This design was run with a modified .lib file in place of the original IHP SG13G2 PDK's. Gate delays, capacitances and power were changed (see the excerpt below), so these are not the results of the original IHP SG13G2. The PDK's .lef, .gds and wire RC files are unchanged.

$ cat config.mk
export PLATFORM = ihp-sg13g2
export DESIGN_NAME = dram_req_arbiter
export DESIGN_NICKNAME = d
export VERILOG_FILES = /design/src/rtl/dram_req_arbiter.sv
export SDC_FILE = /design/constraint.sdc
export NUM_CORES = 1
export LEC_CHECK = 0
export BUFFER_PORTS_ARGS = -buffer_cell sg13g2_buf_2
export CORE_AREA = 24 24 312 315
export DETAILED_ROUTE_END_ITERATION = 16
export DIE_AREA = 0 0 336 339
export LIB_FILES = /design/modified/sg13g2_stdcell_typ_1p20V_25C.lib
export SYNTH_ARGS = -nofsm -noshare
export SYNTH_HDL_FRONTEND = slang
export SYNTH_SLANG_ARGS = --single-unit
$ cat constraint.sdc
create_clock -name clk -period 1.65 [get_ports clk]
set_input_delay 0.165 -clock clk [delete_from_list [all_inputs] [get_ports clk]]
set_output_delay 0.165 -clock clk [all_outputs]
set_load 0.05 [all_outputs]
$ cat src/rtl/dram_req_arbiter.sv
// dram_req_arbiter
// Shares one DRAM request controller (address FIFO, write-data FIFO and
// read-data FIFO) among three masters: 0 = graphics command fetch,
// 1 = frame filler, 2 = line engine. Whole transactions are granted
// round-robin. A read is one address push. A write is one address push
// followed by two 128-bit data beats. Every read returns two data beats.
// A small tag FIFO records which master issued each outstanding read, so
// that the returned beats are steered back to that master.
module dram_req_arbiter #(
  parameter int MAX_RD = 4,
  parameter int ADDR_W = 31
) (
  input  logic                  clk,
  input  logic                  rst,
  // master side
  input  logic [2:0]            req_valid,
  input  logic [2:0]            req_write,
  input  logic [3*ADDR_W-1:0]   req_addr,
  input  logic [383:0]          req_wdata,
  input  logic [47:0]           req_wmask,
  output logic [2:0]            req_beat_ack,
  output logic [2:0]            req_done,
  output logic [2:0]            rd_valid,
  output logic [127:0]          rd_data,
  // address FIFO
  input  logic                  af_full,
  output logic                  af_wr_en,
  output logic [2:0]            af_cmd_din,
  output logic [ADDR_W-1:0]     af_addr_din,
  // write-data FIFO
  input  logic                  wdf_full,
  output logic                  wdf_wr_en,
  output logic [127:0]          wdf_din,
  output logic [15:0]           wdf_mask_din,
  // read-data FIFO
  input  logic                  rdf_valid,
  input  logic [127:0]          rdf_dout,
  output logic                  rdf_rd_en
);

  // Counter holds 0..MAX_RD inclusive; the tag FIFO holds exactly MAX_RD
  // entries, so the outstanding count doubles as its occupancy.
  localparam int CNT_W = $clog2(MAX_RD + 1);
  localparam int PTR_W = (MAX_RD > 1) ? $clog2(MAX_RD) : 1;

  localparam logic [2:0] CMD_WRITE = 3'b000;
  localparam logic [2:0] CMD_READ  = 3'b001;

  typedef enum logic [1:0] {
    IDLE = 2'd0,
    ADDR = 2'd1,
    WD0  = 2'd2,
    WD1  = 2'd3
  } state_t;

  // Next master in the wrap-around search order 0 -> 1 -> 2 -> 0.
  function automatic logic [1:0] rr_next(input logic [1:0] idx);
    logic [1:0] nxt;
    case (idx)
      2'd0:    nxt = 2'd1;
      2'd1:    nxt = 2'd2;
      default: nxt = 2'd0;
    endcase
    return nxt;
  endfunction

  // One-hot select for a master index; an invalid index selects nothing.
  function automatic logic [2:0] onehot3(input logic [1:0] idx);
    logic [2:0] oh;
    case (idx)
      2'd0:    oh = 3'b001;
      2'd1:    oh = 3'b010;
      2'd2:    oh = 3'b100;
      default: oh = 3'b000;
    endcase
    return oh;
  endfunction

  // Tag FIFO pointer advance, wrapping after the last entry.
  function automatic logic [PTR_W-1:0] ptr_inc(input logic [PTR_W-1:0] p);
    logic [PTR_W-1:0] nxt;
    if (p == PTR_W'(MAX_RD - 1)) begin
      nxt = '0;
    end else begin
      nxt = p + PTR_W'(1);
    end
    return nxt;
  endfunction

  state_t             state_q, state_d;
  logic [1:0]         grant_q, grant_d;
  logic [1:0]         last_q, last_d;
  logic [CNT_W-1:0]   outstanding_q, outstanding_d;
  logic [PTR_W-1:0]   tag_wr_ptr_q, tag_wr_ptr_d;
  logic [PTR_W-1:0]   tag_rd_ptr_q, tag_rd_ptr_d;
  logic               beat_q, beat_d;
  logic [1:0]         tag_mem_q [MAX_RD];
  logic [1:0]         tag_mem_d [MAX_RD];

  // Signals of the currently granted master.
  logic               g_write;
  logic [ADDR_W-1:0]  g_addr;
  logic [127:0]       g_wdata;
  logic [15:0]        g_wmask;
  logic [2:0]         grant_oh;

  // Round-robin search candidates in priority order.
  logic [1:0]         cand0, cand1, cand2;

  // Tag FIFO traffic for this cycle.
  logic               rd_push;
  logic               rd_pop;
  logic               tag_nonempty;
  logic [1:0]         tag_head;

  // Select the request fields of the granted master.
  always_comb begin
    g_write = 1'b0;
    g_addr  = '0;
    g_wdata = '0;
    g_wmask = '0;
    case (grant_q)
      2'd0: begin
        g_write = req_write[0];
        g_addr  = req_addr[0 +: ADDR_W];
        g_wdata = req_wdata[0 +: 128];
        g_wmask = req_wmask[0 +: 16];
      end
      2'd1: begin
        g_write = req_write[1];
        g_addr  = req_addr[ADDR_W +: ADDR_W];
        g_wdata = req_wdata[128 +: 128];
        g_wmask = req_wmask[16 +: 16];
      end
      default: begin
        g_write = req_write[2];
        g_addr  = req_addr[2*ADDR_W +: ADDR_W];
        g_wdata = req_wdata[256 +: 128];
        g_wmask = req_wmask[32 +: 16];
      end
    endcase
  end

  assign grant_oh     = onehot3(grant_q);
  assign af_addr_din  = g_addr;
  assign af_cmd_din   = g_write ? CMD_WRITE : CMD_READ;
  assign wdf_din      = g_wdata;
  assign wdf_mask_din = g_wmask;

  // Grant FSM: round-robin pick in IDLE, address push, then two write beats.
  always_comb begin
    state_d      = state_q;
    grant_d      = grant_q;
    last_d       = last_q;
    af_wr_en     = 1'b0;
    wdf_wr_en    = 1'b0;
    req_beat_ack = 3'b000;
    req_done     = 3'b000;
    rd_push      = 1'b0;
    cand0        = rr_next(last_q);
    cand1        = rr_next(cand0);
    cand2        = last_q;
    case (state_q)
      IDLE: begin
        if (req_valid[cand0]) begin
          grant_d = cand0;
          last_d  = cand0;
          state_d = ADDR;
        end else if (req_valid[cand1]) begin
          grant_d = cand1;
          last_d  = cand1;
          state_d = ADDR;
        end else if (req_valid[cand2]) begin
          grant_d = cand2;
          last_d  = cand2;
          state_d = ADDR;
        end else begin
          state_d = IDLE;
        end
      end
      ADDR: begin
        // Reads are held back once MAX_RD are in flight; writes never are.
        if (!af_full && (g_write || (outstanding_q < CNT_W'(MAX_RD)))) begin
          af_wr_en = 1'b1;
          if (g_write) begin
            state_d = WD0;
          end else begin
            req_done = grant_oh;
            rd_push  = 1'b1;
            state_d  = IDLE;
          end
        end else begin
          state_d = ADDR;
        end
      end
      WD0: begin
        if (!wdf_full) begin
          wdf_wr_en    = 1'b1;
          req_beat_ack = grant_oh;
          state_d      = WD1;
        end else begin
          state_d = WD0;
        end
      end
      WD1: begin
        if (!wdf_full) begin
          wdf_wr_en    = 1'b1;
          req_beat_ack = grant_oh;
          req_done     = grant_oh;
          state_d      = IDLE;
        end else begin
          state_d = WD1;
        end
      end
      default: begin
        state_d = IDLE;
      end
    endcase
  end

  // Read return: pop a beat whenever an owner is known, steer it by tag.
  always_comb begin
    tag_nonempty = (outstanding_q != '0);
    tag_head     = tag_mem_q[tag_rd_ptr_q];
    rdf_rd_en    = rdf_valid && tag_nonempty;
    rd_data      = rdf_dout;
    if (rdf_rd_en) begin
      rd_valid = onehot3(tag_head);
      beat_d   = ~beat_q;
    end else begin
      rd_valid = 3'b000;
      beat_d   = beat_q;
    end
    // The second beat of a read retires its tag.
    rd_pop = rdf_rd_en && beat_q;
  end

  // Tag FIFO bookkeeping and outstanding-read count.
  always_comb begin
    tag_mem_d = tag_mem_q;
    if (rd_push) begin
      tag_mem_d[tag_wr_ptr_q] = grant_q;
      tag_wr_ptr_d            = ptr_inc(tag_wr_ptr_q);
    end else begin
      tag_wr_ptr_d = tag_wr_ptr_q;
    end
    if (rd_pop) begin
      tag_rd_ptr_d = ptr_inc(tag_rd_ptr_q);
    end else begin
      tag_rd_ptr_d = tag_rd_ptr_q;
    end
    // A push and a retire in the same cycle cancel out.
    case ({rd_push, rd_pop})
      2'b10:   outstanding_d = outstanding_q + CNT_W'(1);
      2'b01:   outstanding_d = outstanding_q - CNT_W'(1);
      default: outstanding_d = outstanding_q;
    endcase
  end

  // Control state registers with synchronous reset; last = 2 so master 0 wins first.
  always_ff @(posedge clk) begin
    if (rst) begin
      state_q       <= IDLE;
      grant_q       <= 2'd0;
      last_q        <= 2'd2;
      outstanding_q <= '0;
      tag_wr_ptr_q  <= '0;
      tag_rd_ptr_q  <= '0;
      beat_q        <= 1'b0;
    end else begin
      state_q       <= state_d;
      grant_q       <= grant_d;
      last_q        <= last_d;
      outstanding_q <= outstanding_d;
      tag_wr_ptr_q  <= tag_wr_ptr_d;
      tag_rd_ptr_q  <= tag_rd_ptr_d;
      beat_q        <= beat_d;
    end
  end

  // Tag storage; contents are only read while the occupancy count is non-zero.
  always_ff @(posedge clk) begin
    tag_mem_q <= tag_mem_d;
  end

endmodule

$ cat ihp-sg13g2_excerpts/config.mk
# Some lines of ihp-sg13g2/config.mk
# A value set with ?= is a default, which the design's own settings replace.
export DONT_USE_CELLS += \
sg13g2_lgcp_1 \
sg13g2_sighold \
sg13g2_slgcp_1 \
sg13g2_dfrbp_2
export MIN_ROUTING_LAYER    ?= Metal2
export MAX_ROUTING_LAYER    ?= Metal5
$ cat ihp-sg13g2_excerpts/tech.lef
# Some lines of ihp-sg13g2/lef/sg13g2_tech.lef
LAYER Metal1
  TYPE ROUTING ;
  DIRECTION HORIZONTAL ;
  PITCH 0.42 ;
  WIDTH 0.16 ;
END Metal1
LAYER Metal2
  TYPE ROUTING ;
  DIRECTION VERTICAL ;
  PITCH 0.48 ;
  WIDTH 0.20 ;
END Metal2
LAYER Metal3
  TYPE ROUTING ;
  DIRECTION HORIZONTAL ;
  PITCH 0.42 ;
  WIDTH 0.20 ;
END Metal3
LAYER Metal4
  TYPE ROUTING ;
  DIRECTION VERTICAL ;
  PITCH 0.48 ;
  WIDTH 0.20 ;
END Metal4
LAYER Metal5
  TYPE ROUTING ;
  DIRECTION HORIZONTAL ;
  PITCH 0.42 ;
  WIDTH 0.20 ;
END Metal5
# Some lines of ihp-sg13g2/lef/sg13g2_stdcell.lef
SITE CoreSite
  CLASS CORE ;
  SIZE 0.48 BY 3.78 ;
END CoreSite
$ cat ihp-sg13g2_excerpts/setRC.tcl
# Some lines of ihp-sg13g2/setRC.tcl
# Resistance in kohm and capacitance in pF, per um of wire. Final timing uses extracted values instead.
set_layer_rc -layer Metal2 -resistance 2.53519E-03 -capacitance 1.69121E-04
set_layer_rc -layer Metal3 -resistance 1.54329E-03 -capacitance 1.82832E-04
set_layer_rc -layer Metal4 -resistance 6.31424E-04 -capacitance 1.66454E-04
set_layer_rc -layer Metal5 -resistance 6.84051E-04 -capacitance 8.57431E-05
set_wire_rc -signal -resistance 2.07259E-03 -capacitance 1.73072E-04
set_wire_rc -clock -resistance 2.48603E-03 -capacitance 1.44812E-04
$ cat ihp-sg13g2_excerpts/modified/cells.lib
/* Modified .lib (not the original IHP SG13G2 values) */
/* Excerpt of the modified library that the flow read. Cells: for some kinds of gate, the type with
   the most instances after synthesis of the first run. It also covers part of the worst setup path
   after synthesis of the first run. Some of that path's arcs have their delay table, with only the
   index points near the path's slews and loads. Further tables are examples, with their first few
   index points only. Other cells, attributes and tables are omitted. */
/* /design/modified/sg13g2_stdcell_typ_1p20V_25C.lib (modified) */
library (sg13g2_stdcell_typ_1p20V_25C) {
  delay_model : table_lookup;
  capacitive_load_unit (1,pf);
  leakage_power_unit : "1pW";
  time_unit : "1ns";
  voltage_unit : "1V";
  nom_voltage : 1.2;
  power_lut_template (POWER_7x7ds1) {
    variable_1 : input_transition_time;
    variable_2 : total_output_net_capacitance;
  }
  lu_table_template (TIMING_DELAY_7x7ds1) {
    variable_1 : input_net_transition;
    variable_2 : total_output_net_capacitance;
  }
  cell (sg13g2_a21oi_1) {
    area : 9.072;
    cell_leakage_power : 78.9891;
    pin (Y) {
      direction : "output";
      function : "!((A1*A2)+B1)";
      timing () {
        related_pin : "A2";
        timing_sense : negative_unate;
        timing_type : combinational;
        cell_fall (TIMING_DELAY_7x7ds1) {
          index_1 ("0.174, 0.3294");
          index_2 ("0.001, 0.0234");
          values ( \
            "0.119807, 0.272379", \
            "0.1543, 0.342247" \
          );
        }
      }
      internal_power () {
        related_pin : "B1";
        rise_power (POWER_7x7ds1) {
          index_1 ("0.0186, 0.0966");
          index_2 ("0.001, 0.0234, 0.039");
          values ( \
            "0.00207249, 0.002486, 0.00244785", \
            "0.00201756, 0.00225601, 0.0023004" \
          );
        }
      }
    }
    pin (A1) {
      direction : "input";
      capacitance : 0.00271253;
    }
    pin (A2) {
      direction : "input";
      capacitance : 0.00274454;
    }
    pin (B1) {
      direction : "input";
      capacitance : 0.00259046;
    }
  }
  cell (sg13g2_and3_1) {
    area : 12.7008;
    cell_leakage_power : 143.729;
    pin (X) {
      direction : "output";
      function : "(A*B*C)";
      timing () {
        related_pin : "A";
        timing_sense : positive_unate;
        timing_type : combinational;
        cell_rise (TIMING_DELAY_7x7ds1) {
          index_1 ("0.0186, 0.0966");
          index_2 ("0.001, 0.0234");
          values ( \
            "0.0701223, 0.129096", \
            "0.094926, 0.154298" \
          );
        }
      }
    }
    pin (A) {
      direction : "input";
      capacitance : 0.00251036;
    }
    pin (B) {
      direction : "input";
      capacitance : 0.00248927;
    }
    pin (C) {
      direction : "input";
      capacitance : 0.00249726;
    }
  }
  cell (sg13g2_buf_1) {
    area : 7.2576;
    cell_leakage_power : 69.4997;
    pin (X) {
      direction : "output";
      function : "A";
    }
    pin (A) {
      direction : "input";
      capacitance : 0.00205968;
    }
  }
  cell (sg13g2_buf_4) {
    area : 14.5152;
    pin (X) {
      direction : "output";
      function : "A";
      timing () {
        related_pin : "A";
        timing_sense : positive_unate;
        timing_type : combinational;
        cell_rise (TIMING_DELAY_7x7ds1) {
          index_1 ("0.0186, 0.0966, 0.174");
          index_2 ("0.001, 0.0936, 0.156");
          values ( \
            "0.0524384, 0.108389, 0.140966", \
            "0.0832959, 0.140122, 0.172529", \
            "0.105131, 0.163787, 0.196069" \
          );
        }
      }
    }
    pin (A) {
      direction : "input";
      capacitance : 0.00336896;
    }
  }
  cell (sg13g2_dfrbpq_1) {
    area : 48.9888;
    cell_leakage_power : 495.201;
    pin (Q) {
      direction : "output";
      function : "IQ";
      timing () {
        related_pin : "CLK";
        timing_sense : non_unate;
        timing_type : rising_edge;
        cell_rise (TIMING_DELAY_7x7ds1) {
          index_1 ("0.0186, 0.0966, 0.174");
          index_2 ("0.001, 0.0234, 0.039");
          values ( \
            "0.154749, 0.21934, 0.262223", \
            "0.191944, 0.257105, 0.300103", \
            "0.217356, 0.282398, 0.325384" \
          );
        }
      }
    }
    pin (CLK) {
      direction : "input";
      capacitance : 0.00265889;
    }
    pin (D) {
      direction : "input";
      capacitance : 0.00136284;
    }
    pin (RESET_B) {
      direction : "input";
      capacitance : 0.00488319;
    }
    ff (IQ,IQN) {
      clear : "RESET_B'";
      clocked_on : "CLK";
      next_state : "D";
    }
  }
  cell (sg13g2_inv_1) {
    area : 5.4432;
    cell_leakage_power : 62.3732;
    pin (Y) {
      direction : "output";
      function : "!(A)";
      timing () {
        related_pin : "A";
        timing_sense : negative_unate;
        timing_type : combinational;
        cell_rise (TIMING_DELAY_7x7ds1) {
          index_1 ("0.0186, 0.0966, 0.174");
          index_2 ("0.039, 0.0648");
          values ( \
            "0.116605, 0.181559", \
            "0.156831, 0.221995", \
            "0.192226, 0.260217" \
          );
        }
      }
    }
    pin (A) {
      direction : "input";
      capacitance : 0.00220794;
    }
  }
  cell (sg13g2_mux2_1) {
    area : 18.144;
    cell_leakage_power : 243.876;
    pin (X) {
      direction : "output";
      function : "(!S*A0)+(S*A1)";
      timing () {
        related_pin : "A0";
        timing_sense : positive_unate;
        timing_type : combinational;
        cell_rise (TIMING_DELAY_7x7ds1) {
          index_1 ("0.0186, 0.0966, 0.174");
          index_2 ("0.001, 0.0234, 0.039");
          values ( \
            "0.0583219, 0.110455, 0.143224", \
            "0.0845385, 0.136917, 0.169757", \
            "0.102379, 0.155416, 0.188362" \
          );
        }
      }
    }
    pin (A0) {
      direction : "input";
      capacitance : 0.00216883;
    }
    pin (A1) {
      direction : "input";
      capacitance : 0.00225;
    }
    pin (S) {
      direction : "input";
      capacitance : 0.00393924;
    }
  }
  cell (sg13g2_nand2_1) {
    area : 7.2576;
    cell_leakage_power : 38.1854;
    pin (Y) {
      direction : "output";
      function : "!(A*B)";
    }
    pin (A) {
      direction : "input";
      capacitance : 0.00271277;
    }
    pin (B) {
      direction : "input";
      capacitance : 0.00279943;
    }
  }
  cell (sg13g2_nand2b_1) {
    area : 9.072;
    pin (Y) {
      direction : "output";
      function : "!(!A_N*B)";
      timing () {
        related_pin : "B";
        timing_sense : negative_unate;
        timing_type : combinational;
        cell_fall (TIMING_DELAY_7x7ds1) {
          index_1 ("0.0186, 0.0966");
          index_2 ("0.001, 0.0234");
          values ( \
            "0.0299058, 0.10468", \
            "0.0483236, 0.132693" \
          );
        }
      }
    }
    pin (A_N) {
      direction : "input";
      capacitance : 0.00210765;
    }
    pin (B) {
      direction : "input";
      capacitance : 0.00284385;
    }
  }
  cell (sg13g2_nor2b_1) {
    area : 9.072;
    cell_leakage_power : 78.1548;
    pin (Y) {
      direction : "output";
      function : "!(A+!B_N)";
      internal_power () {
        related_pin : "B_N";
        rise_power (POWER_7x7ds1) {
          index_1 ("0.0186, 0.0966");
          index_2 ("0.001, 0.0234, 0.039");
          values ( \
            "0.0059812, 0.00621048, 0.00619411", \
            "0.00584463, 0.00613811, 0.00626653" \
          );
        }
      }
    }
    pin (A) {
      direction : "input";
      capacitance : 0.00216338;
    }
    pin (B_N) {
      direction : "input";
      capacitance : 0.00167679;
    }
  }
  cell (sg13g2_nor3_1) {
    area : 9.072;
    pin (Y) {
      direction : "output";
      function : "!(A+B+C)";
      timing () {
        related_pin : "C";
        timing_sense : negative_unate;
        timing_type : combinational;
        cell_rise (TIMING_DELAY_7x7ds1) {
          index_1 ("0.0966, 0.174, 0.3294");
          index_2 ("0.0234, 0.039, 0.0648");
          values ( \
            "0.231109, 0.342201, 0.525406", \
            "0.255674, 0.366512, 0.549898", \
            "0.304123, 0.418534, 0.602041" \
          );
        }
      }
    }
    pin (A) {
      direction : "input";
      capacitance : 0.00222813;
    }
    pin (B) {
      direction : "input";
      capacitance : 0.00223647;
    }
    pin (C) {
      direction : "input";
      capacitance : 0.00214508;
    }
  }
  cell (sg13g2_o21ai_1) {
    area : 9.072;
    cell_leakage_power : 105.111;
    pin (Y) {
      direction : "output";
      function : "!((A1+A2)*B1)";
      timing () {
        related_pin : "A1";
        timing_sense : negative_unate;
        timing_type : combinational;
        cell_rise (TIMING_DELAY_7x7ds1) {
          index_1 ("0.0186, 0.0966");
          index_2 ("0.001, 0.0234");
          values ( \
            "0.051468, 0.172193", \
            "0.0734182, 0.197145" \
          );
        }
      }
      internal_power () {
        related_pin : "B1";
        rise_power (POWER_7x7ds1) {
          index_1 ("0.0186, 0.0966");
          index_2 ("0.001, 0.0234");
          values ( \
            "0.00139817, 0.00182217", \
            "0.00127155, 0.00162731" \
          );
        }
      }
    }
    pin (A1) {
      direction : "input";
      capacitance : 0.0030344;
    }
    pin (A2) {
      direction : "input";
      capacitance : 0.00300654;
    }
    pin (B1) {
      direction : "input";
      capacitance : 0.00288867;
    }
  }
  cell (sg13g2_or2_1) {
    area : 9.072;
    cell_leakage_power : 102.257;
    pin (X) {
      direction : "output";
      function : "(A+B)";
      timing () {
        related_pin : "A";
        timing_sense : positive_unate;
        timing_type : combinational;
        cell_rise (TIMING_DELAY_7x7ds1) {
          index_1 ("0.0186, 0.0966");
          index_2 ("0.001, 0.0234, 0.039");
          values ( \
            "0.06764, 0.146809, 0.198929", \
            "0.112236, 0.192034, 0.244217" \
          );
        }
      }
    }
    pin (A) {
      direction : "input";
      capacitance : 0.00229594;
    }
    pin (B) {
      direction : "input";
      capacitance : 0.00213632;
    }
  }
  cell (sg13g2_tiehi) {
    area : 7.2576;
    cell_leakage_power : 33.6783;
    pin (L_HI) {
      direction : "output";
      function : "1";
    }
  }
  cell (sg13g2_xnor2_1) {
    area : 14.5152;
    cell_leakage_power : 159.709;
    pin (Y) {
      direction : "output";
      function : "!(A^B)";
      timing () {
        related_pin : "A";
        timing_sense : non_unate;
        timing_type : combinational;
        cell_rise (TIMING_DELAY_7x7ds1) {
          index_1 ("0.0186, 0.0966, 0.174");
          index_2 ("0.001, 0.0234, 0.039");
          values ( \
            "0.0505884, 0.173366, 0.257003", \
            "0.0762022, 0.203282, 0.287257", \
            "0.0921139, 0.229121, 0.313822" \
          );
        }
      }
    }
    pin (A) {
      direction : "input";
      capacitance : 0.00444121;
    }
    pin (B) {
      direction : "input";
      capacitance : 0.00401976;
    }
  }
}
The following results are with the modified .lib, not the original.
==> Use of the excerpt's cells after synthesis of the first run <==
{ "synth_cells_by_type": {"columns": ["cell", "n", "total_area_um2"], "rows": [
  ["buf_1", 215, 1560.4],
  ["o21ai_1", 190, 1723.7],
  ["nand2_1", 185, 1342.7],
  ["a21oi_1", 184, 1669.2],
  ["nor2b_1", 179, 1623.9],
  ["dfrbpq_1", 22, 1077.8],
  ["nor3_1", 8, 72.6],
  ["mux2_1", 7, 127.0],
  ["nand2b_1", 7, 63.5],
  ["inv_1", 7, 38.1],
  ["or2_1", 4, 36.3],
  ["xnor2_1", 3, 43.5],
  ["buf_4", 1, 14.5],
  ["and3_1", 1, 12.7],
  ["tiehi", 1, 7.3],
  ["other types (19)", 43, 486.2],
  ["all cells", 1057, 9899.3]
]} }

==> Worst setup path after synthesis of the first run, arc by arc <==
OpenSTA, ideal clock, no wires.
{ "synth_path_start": {"kind": "register to output", "launch_clock_arrival_ns": 0.0000} }
{ "synth_path_arcs": {"columns": ["cell", "arc", "edge_in_out", "input_transition_ns", "load_pF", "cell_delay_ns"], "rows": [
  ["dfrbpq_1", "CLK->Q", "rise->rise", 0.0000, 0.0035, 0.1531],
  ["buf_4", "A->X", "rise->rise", 0.0265, 0.0165, 0.0649],
  ["nand2b_1", "B->Y", "rise->fall", 0.0252, 0.0115, 0.0669],
  ["inv_1", "A->Y", "fall->rise", 0.0627, 0.0528, 0.1741],
  ["a21oi_1", "A2->Y", "rise->fall", 0.2006, 0.0066, 0.1656],
  ["nor3_1", "C->Y", "fall->rise", 0.1037, 0.0500, 0.4226]
]} }
{ "synth_capture": {"arrival_time_ns": 1.0472, "t_required_ns": 1.4850, "slack_ns": 0.4378} }

The following results are with the modified .lib, not the original.
==> summary.md, run 1 <==
| Metric | Value |
|---|---|
| Area Growth Syn to Fin | 64.77% |
| Data required, critical path | around 1.5 ns |
| Tmin final | about 1.2 ns |
| Crit-path max cell delay | 0.32 ns |
| # resized after CTS | 0 |
| CP Launch Type | flop |
| Design area | 16310 µm² |
| # rows | 76 |
| P_leak | 2.467 µW |
| DRC | 0 |
| Final worst-path cycle share | 0.7566 |
| Chip Width | 336 µm |
| Status | finished clean |
| Worst-path fanout max | 8 |
| First-pass GRT wire length | 94410 µm |
| CP cell instances | buf_1, buf_1, buf_1, nand2_1, o21ai_1, buf_2 |
| Syn Inst Count | between 1000 and 1500 |
| Max Cap Viol | 0 |
| Clock transition at path regs | approximately 0.010 ns |
| Remaining antenna violation count | 0 |
| Ports | approximately 980 |
| Hold WS | 0.2022 ns |
| Mapped cell area | between 9000 and 10000 µm² |
| Setup_tns | 0 ns |
| RSZ-0062 raised after global routing | no |
| GRT Total Usage | 0.08040 |
| Slew headroom | 0.9000 |
| Seq cells post-synth | 22 |
| Maximum clock frequency | 801.0 MHz |
| Worst hold path class | in2reg |
| Number of global-route vias before repair | 9607 |
| Synth Area per Inst | 9.366 µm² |
| Place WS | 0.4526 ns |
| Number of diodes | 0 |
| Setup bufs post-CTS | 0 |
| CTS sink cnt | 22 |
| Synthesis warning total | 1 |
| Clock skew | 0.0007777 ns |
| Vias per std cell | between 5 and 6 |
| Worst-Skew Late Latency | about 0.09 ns |
| Setup violators final | 0 |
| Total gr overflow | 0 |
| Router iterations before antenna repair | 5 |
| Initial antenna violation count | 1 |
| Post-synthesis sequential area ratio | 0.1089 |
| Pwr/cell area | about 380 nW/µm² |
| Initial core utilization | 0.1196 |
| CTS root buf | buf_16 |
| Dpl cell area | around 16000 µm² |
| Fill count | 6168 |
| Largest net degree at the start of global routing | 9 |
| CTS tree | built |
| CP delay by family, top | buffers and inverters |
| Critical Path AT | between 1 and 1.5 ns |
| Routed len/inst | 43.54 µm |
| Die H | approximately 340 µm |
| Routed vias | between 9000 and 10000 |
| Final wirelength | 75060 µm |
| Setup CP Type | reg2out |
| Crit. End Element | output pin |
| Starting DRT DRC Count | approximately 570 |
| CP most frequent cell | buf_1 |
| Final net count | around 2400 |
| Final Wtd Congestion | about 0.69 |
| Tap Cells | 0 |
| Worst slew pin tran | around 0.25 ns |
| Slew Limit Fails | 0 |
| Yosys cell types | 34 |
| CTS hold repair buffers | 0 |
| Post-layout util | 0.1971 |
| Port bufs | a little over 700 |
| Maximum buffer depth of the clock tree | 2 |
| Layout cell share with drive strength beyond 1 | 0.4356 |
| Final worst setup slack | roughly 0.40 ns |
| Max-fanout violation count | 0 |
| Die area | around 110000 µm² |
| VDD IR max | 6.432 mV |
| H-tree Lvls | 2 |
| CTS buffer count | 5 |
| Core Area | 82740 µm² |
| Slowest-stage cell, CP | dfrbpq_1 |
| Worst path bufs/invs | 4 |
| Final Hold Viols | 0 |
| Hpwl dp | 70120 µm |
[through the flow]
| step | total power (µW) | instances |
|---|---|---|
| after floorplan | 3979 | 1079 |
| after global placement | 5570 | 1717 |
| after detailed placement | 5580 | 1717 |
| after CTS | 6306 | 1724 |
| after global routing | 6612 | 1724 |
| final | 6263 | 1724 |
[routing by layer]
layer	wire (µm)	track usage
Metal3	38160	0.1463
Metal2	34090	0.1709
Metal4	2267	0.003874
Metal5	540	0.002050
[flip-flops by register name (all words and copies together) (netlist names)]
signal,flops
beat_q,1
tag_wr_ptr_q,2
grant_q,2
tag_mem_q,8
tag_rd_ptr_q,2
cand2,2
outstanding_q,3
state_q,2
[layout make-up]
class                      count  area [µm²]  share of cell area
clock buffer                   7       244.9             0.01502
inverter                       8       48.99            0.003003
multi-input combinational    807        7151              0.4384
sequential                    22        1078             0.06607
tie                           24       174.2             0.01068
timing repair buffer         856        7615              0.4669
[power breakdown]
group          internal, µW  switching [µW]  total [µW]
logic                  1570            2950        4530
registers              1000            27.9        1030
clock network           557             149         708
[cell usage in the layout (no fill, tap or decap), types with 2 or more instances in the layout]
cell	n
a21oi_1	184
buf_1	118
buf_16	5
buf_2	735
buf_8	4
dfrbpq_1	22
inv_1	7
mux2_1	7
mux4_1	2
nand2_1	185
nand2b_1	7
nand3_1	2
nand4_1	3
nor2_1	20
nor2b_1	179
nor3_1	8
o21ai_1	190
or2_1	4
tiehi	22
tielo	2
xnor2_1	3
xor2_1	2
[kinds of logic after synthesis]
| group | after synthesis | share of synthesized area |
|---|---|---|
| AO/OA/AOI/OAI | 377 | 0.3466 |
| other | 2 | 0.001466 |
| multiplexers | 10 | 0.02254 |
| AND/OR/NAND/NOR | 415 | 0.3459 |
| flip-flops | 22 | 0.1089 |
| buffers and inverters | 226 | 0.1673 |
| XOR/XNOR | 5 | 0.007331 |
[path summary, 6_finish.rpt]
kind | start | end | slack [ns] | cells after the start
hold reg to reg | tag_mem_q[7] | tag_mem_q[7] | 0.27 | 2
hold / removal | rst | state_q[1] | 0.20 | 2
setup reg to reg | grant_q[0] | outstanding_q[1] | 0.56 | 7
setup / recovery | grant_q[1] | wdf_mask_din[9] | 0.40 | 6
[cells in the mapped netlist (all sizes together)]
library cell / n / area (µm²)
a21o: 1 / 12.70
a21oi: 185 / 1684
a22oi: 1 / 10.85
and2: 1 / 9.072
and3: 1 / 12.70
buf: 218 / 1608
dfrbpq: 22 / 1078
inv: 8 / 48.99
mux2: 8 / 147.0
mux4: 2 / 76.20
nand2: 185 / 1343
nand2b: 8 / 78.02
nand3: 2 / 18.14
nand3b: 1 / 12.70
nand4: 3 / 32.66
nor2: 21 / 156.0
nor2b: 179 / 1624
nor3: 9 / 88.91
o21ai: 190 / 1724
or2: 4 / 36.29
or3: 1 / 12.70
tiehi: 1 / 7.258
tielo: 1 / 7.258
xnor2: 3 / 43.55
xor2: 2 / 29.03
Power figures use the tool's default switching activity.
==> run 2: changes to the inputs <==
clock period = 1.2 ns   (was 1.65 ns; I/O delays follow)
The following results are with the modified .lib, not the original.
==> summary.md, run 2 (synthesis results as in run 1) <==
| Metric | Value |
|---|---|
| Status | finished clean |
| Clock skew | ~0.0018 ns |
| Clock transition at path regs | 0.02 ns |
| Router iterations before antenna repair | 4 |
| Final Wtd Congestion | 0.7029 |
| Final wirelength | between 70000 and 80000 µm |
| Worst slew pin tran | around 0.25 ns |
| Setup CP Type | reg2out |
| CTS buffer count | 5 |
| Final net count | approximately 2400 |
| Hpwl dp | around 70000 µm |
| Max-fanout violation count | 0 |
| Critical Path AT | about 0.99 ns |
| Dpl cell area | 16390 µm² |
| Setup violators final | 0 |
| First-pass GRT wire length | between 90000 and 100000 µm |
| Ports | a little under 1000 |
| Pwr/cell area | 527.9 nW/µm² |
| DRC | 0 |
| Biggest register | tag_mem_q |
| VDD IR max | between 6 and 7 mV |
| Largest net degree at the start of global routing | 9 |
| Max Cap Viol | 0 |
| Remaining antenna violation count | 0 |
| Die H | 339 µm |
| WL Metal3 | approximately 38000 µm |
| Total gr overflow | 0 |
| Metal4 wire len | ~2100 µm |
| Area Growth Syn to Fin | 68.40% |
| Most frequent cells in the layout | buf_2, o21ai_1, nand2_1 |
| Routed len/inst | 42.77 µm |
| Layout cell share with drive strength beyond 1 | 0.4456 |
| P_leak | ~2.5 µW |
| Most common cell after layout, fill and taps aside | buf_2 |
| Top Registers | tag_mem_q x8, outstanding_q x3 |
| Data required, critical path | about 1.1 ns |
| Vias per std cell | approximately 5.4 |
| Port bufs | ~720 |
| Worst-path fanout max | 8 |
| # rows | 76 |
| Metal2 Wirelength | 34020 µm |
| CTS root buf | buf_16 |
| Maximum clock frequency | between 800 and 900 MHz |
| Largest register FFs | 8 |
| Initial core utilization | 0.1196 |
| Starting DRT DRC Count | a little under 500 |
| Setup bufs post-CTS | 0 |
| Slew Limit Fails | 0 |
| Worst hold path class | in2reg |
| Core Area | roughly 83000 µm² |
| Multi-input gate area | 7161 µm² |
| Number of global-route vias before repair | between 9000 and 10000 |
| H-tree Lvls | 2 |
| Chip Width | about 340 µm |
| Tmin final | between 1 and 1.5 ns |
| Slew headroom | 0.9004 |
| Die area | 113900 µm² |
| Crit. End Element | output pin |
| Worst-Skew Late Latency | about 0.10 ns |
| GRT Total Usage | 0.07926 |
| CTS sink cnt | 22 |
| RSZ-0062 raised after global routing | no |
| Final worst-path cycle share | 0.9286 |
| Design area | ~17000 µm² |
| CP Launch Type | flop |
| CTS tree | built |
| Maximum buffer depth of the clock tree | 2 |
| Initial antenna violation count | 2 |
| Routed vias | between 9000 and 10000 |
| Register area | between 1000 and 1500 µm² |
| Setup_tns | 0 ns |
| Final Hold Viols | 0 |
| Tap Cells | 0 |
| Fill count | 6155 |
[run 2: final cells by class]
type	instances	share of cell area
clock buffers	7	0.01469
inverters	8	0.002939
repair buffers	869	0.4771
multi-input cells	807	0.4296
flip-flops and latches	22	0.06487
diodes	1	0.0003265
tie cells	24	0.01045
[run 2: worst max-delay path, cell delays in order, from the launching register on]
cell and delay, ns:
dfrbpq_2 0.19, buf_8 0.07, buf_1 0.09, buf_1 0.10
nor2b_1 0.06, a21oi_1 0.06, o21ai_1 0.17, buf_2 0.15
[run 2: worst paths after layout]
path           startpoint                to  slack (ns)  depth (start not counted)
max reg2reg    grant_q[0]  outstanding_q[1]        0.24                          6
min                   rst   tag_rd_ptr_q[0]        0.14                          2
min reg2reg  tag_mem_q[3]      tag_mem_q[3]        0.26                          2
max            grant_q[0]       wdf_din[97]        0.09                          7
[run 2: metal layers]
layer / vias to the layer above / part of all wire / GRT usage
Metal5: - / 0.0040 / 0.001025
Metal3: 254 / 0.51 / 0.1450
Metal2: 4459 / 0.46 / 0.1699
Metal1: 4727 / - / -
Metal4: 14 / 0.028 / 0.002730
[run 2: repair_timing]
action | in CTS | in global routing
cloned | 0 | 0
resized for setup | 1 | 7
hold buffers | 0 | 0
setup endpoints to repair | 33 | 21
pin swaps | 0 | 2
hold endpoints to repair | 0 | 0
[run 2: through the flow]
step	setup slack, ns	utilization	cells	hold WS [ns]	total power, µW
3_3_place_gp	0.08232	0.1981	1730	0.2311	7817
6_report	0.08562	0.2015	1738	0.1356	8800
5_1_grt	0.002708	0.2014	1737	0.1246	9276
3_5_place_dp	0.1093	0.1981	1730	0.2331	7837
2_1_floorplan	0.03279	-	1079	0.2372	5471
4_1_cts	0.02926	0.2011	1737	0.1206	8847
[run 2: report_power, final]
group | total, µW | internal (µW) | switching (µW)
logic | 6400 | 2330 | 4080
clock network | 979 | 766 | 211
registers | 1420 | 1380 | 38.9
total | 8800 | 4470 | 4330
==> run 3: changes to the inputs <==
--- a/config.mk
+++ b/config.mk
@@ -7,8 +7,9 @@
 export LEC_CHECK = 0
 export BUFFER_PORTS_ARGS = -buffer_cell sg13g2_buf_2
-export CORE_AREA = 24 24 312 315
+export CORE_AREA = 18 18 314 317
 export DETAILED_ROUTE_END_ITERATION = 16
-export DIE_AREA = 0 0 336 339
+export DIE_AREA = 0 0 332 335
 export LIB_FILES = /design/modified/sg13g2_stdcell_typ_1p20V_25C.lib
+export SLEW_MARGIN = 25
 export SYNTH_ARGS = -nofsm -noshare
 export SYNTH_HDL_FRONTEND = slang
==> constraint.sdc (replaced) <==
create_clock -name clk -period 1.2 [get_ports clk]
set_input_delay 0.18 -clock clk [delete_from_list [all_inputs] [get_ports clk]]
set_output_delay 0.18 -clock clk [all_outputs]
set_load 0.05 [all_outputs]
The following results are with the modified .lib, not the original.
==> summary.md, run 3 (synthesis results as in run 1) <==
| Metric | Value |
|---|---|
| Top layer reached by signal wires | Metal5 |
| Dpl cell area | approximately 17000 µm² |
| Total gr overflow | 0 |
| Router iterations before antenna repair | 5 |
| Register area | between 1000 and 1500 µm² |
| Routed len/inst | about 42 µm |
| Clock transition at path regs | around 0.02 ns |
| Routed vias | between 9000 and 10000 |
| Slew Limit Fails | 0 |
| Maximum clock frequency | a little under 900 MHz |
| CTS hold repair buffers | 0 |
| Final Wtd Congestion | just under 0.7 |
| Status | finished clean |
| Clock power share | 0.109 |
| Share of power burned in registers | 0.155 |
| Design area | about 17000 µm² |
| Tot Pwr | just over 9000 µW |
| Chip Width | ~330 µm |
| Number of global-route vias before repair | a little under 10000 |
| Critical Path AT | 0.96 ns |
| Final worst-path cycle share | 0.9488 |
| Die H | approximately 340 µm |
| RSZ-0062 raised after global routing | yes |
| Area Growth Syn to Fin | 71.98% |
| Metal2 Wirelength | 33060 µm |
| CP Launch Type | flop |
| Max Cap Viol | 0 |
| Starting DRT DRC Count | just under 600 |
| Top Registers | tag_mem_q x8, outstanding_q x3 |
| Metal4 wire len | between 2000 and 2500 µm |
| Dpl cells | about 1700 |
| Most common cell after layout, fill and taps aside | buf_2 |
| CP delay by family, top | buffers and inverters |
| Crit-path max cell delay | 0.19 ns |
| VDD IR max | 19.73 mV |
| Setup violators final | 0 |
| Max-fanout violation count | 0 |
| Biggest register | tag_mem_q |
| Worst-path fanout max | 8 |
| First-pass GRT wire length | between 90000 and 100000 µm |
| Port bufs | slightly above 700 |
| Final net count | roughly 2400 |
| CTS root buf | buf_16 |
| Hold WS | 0.2019 ns |
| CTS buffer count | 5 |
| Largest register FFs | 8 |
| Finished Layout Cells | about 1800 |
| P_leak | 2.614 µW |
| CP cell instances | buf_8, buf_8, buf_2, buf_1, nor2b_1, a21oi_1, o21ai_1, buf_2 |
| Layout cell share with drive strength beyond 1 | 0.4564 |
| Vias per std cell | ~5.5 |
| Maximum buffer depth of the clock tree | 2 |
| # rows | 78 |
| Fill count | around 6500 |
| Largest net degree at the start of global routing | 9 |
| Crit. End Element | output pin |
| Worst hold path class | in2reg |
| GRT Total Usage | 0.08024 |
| Data required, critical path | roughly 1.0 ns |
| Final wirelength | about 73000 µm |
| Switch share | 0.4891 |
| Pwr/cell area | roughly 530 nW/µm² |
| DRC | 0 |
| H-tree Lvls | 2 |
| Hpwl dp | 68210 µm |
| Final Hold Viols | 0 |
| Psw | about 4400 µW |
| Clock skew | 0.001825 ns |
| Worst path bufs/invs | 5 |
| CTS tree | built |
| Tap Cells | 0 |
| Initial core utilization | 0.1136 |
| Internal power contribution | roughly 4600 µW |
| Slowest-stage cell, CP | dfrbpq_2 |
| Core Area | 87180 µm² |
| Combinational share of power | 0.735 |
| Remaining antenna violation count | 0 |
| Most frequent cells in the layout | buf_2, o21ai_1, nand2_1 |
| WL Metal3 | about 37000 µm |
| Worst slew pin tran | ~0.20 ns |
| Number of diodes | 0 |
| Initial antenna violation count | 3 |
| Worst-Skew Late Latency | approximately 0.10 ns |
| Slew headroom | 0.9201 |
| CTS sink cnt | 22 |
| Tmin final | between 1 and 1.5 ns |
| Ports | between 900 and 1000 |
| Die area | roughly 110000 µm² |
| Multi-input gate area | 7219 µm² |
| Setup CP Type | reg2out |
[run 3: cell count changes in the layout (fill, tap and decap cells not counted), sizes merged]
cell	before	now
buf	876	894
antennanp	1	0
[run 3: power groups by stage]
stage / sequential (µW) / clock (µW) / combinational [µW]
after CTS: 1410 / 1010 / 6660
final: 1410 / 991 / 6660
after detailed placement: 1410 / 0 / 6610
after floorplan: 1390 / 0 / 4080
after global placement: 1410 / 0 / 6600
after global routing: 1410 / 1040 / 7110
[run 3: metal layers]
layer | GRT usage | vias to the layer above
Metal5 | 0.001339 | -
Metal4 | 0.003946 | 14
Metal3 | 0.1490 | 270
Metal2 | 0.1681 | 4619
Metal1 | - | 4763
[run 3: per-stage QoR]
stage,utilization,setup slack [ns],setup TNS (ns)
after floorplan,-,0.08619,0
after CTS,0.1936,0.004175,0
after global placement,0.1904,0.04922,0
final,0.1953,0.06143,0
after global routing,0.1953,-0.008577,-0.01902
after detailed placement,0.1904,0.04000,0
[run 3: cell type report]
cell class,instances,share of cell area
timing repair buffer,887,0.4850
multi-input combinational,807,0.4241
sequential,22,0.06341
clock buffer,7,0.01439
tie,24,0.01023
inverter,8,0.002878
[run 3: timing repair]
item	4_1_cts	5_1_grt
cloned	0	0
setup buffers	0	0
endpoints found under the setup margin	10	32
gates resized for setup	10	33
pin swaps	3	5
hold endpoints to repair	0	0
[run 3: path summary, 6_finish.rpt]
path / depth (start not counted) / start / slack, ns / end
setup / recovery: 8 / grant_q[0] / 0.06 / wdf_din[83]
hold / removal: 2 / rst / 0.20 / cand2[0]
setup reg to reg: 7 / grant_q[0] / 0.17 / outstanding_q[1]
hold reg to reg: 2 / tag_mem_q[3] / 0.27 / tag_mem_q[3]
[run 3: worst reg2reg max path, stage delays in order, from the launching register on]
cell and delay (ns):
dfrbpq_2 0.19, buf_8 0.08, mux2_1 0.12, mux2_2 0.11, inv_4 0.04, nand4_1 0.10, a21o_1 0.18, a21oi_2 0.09
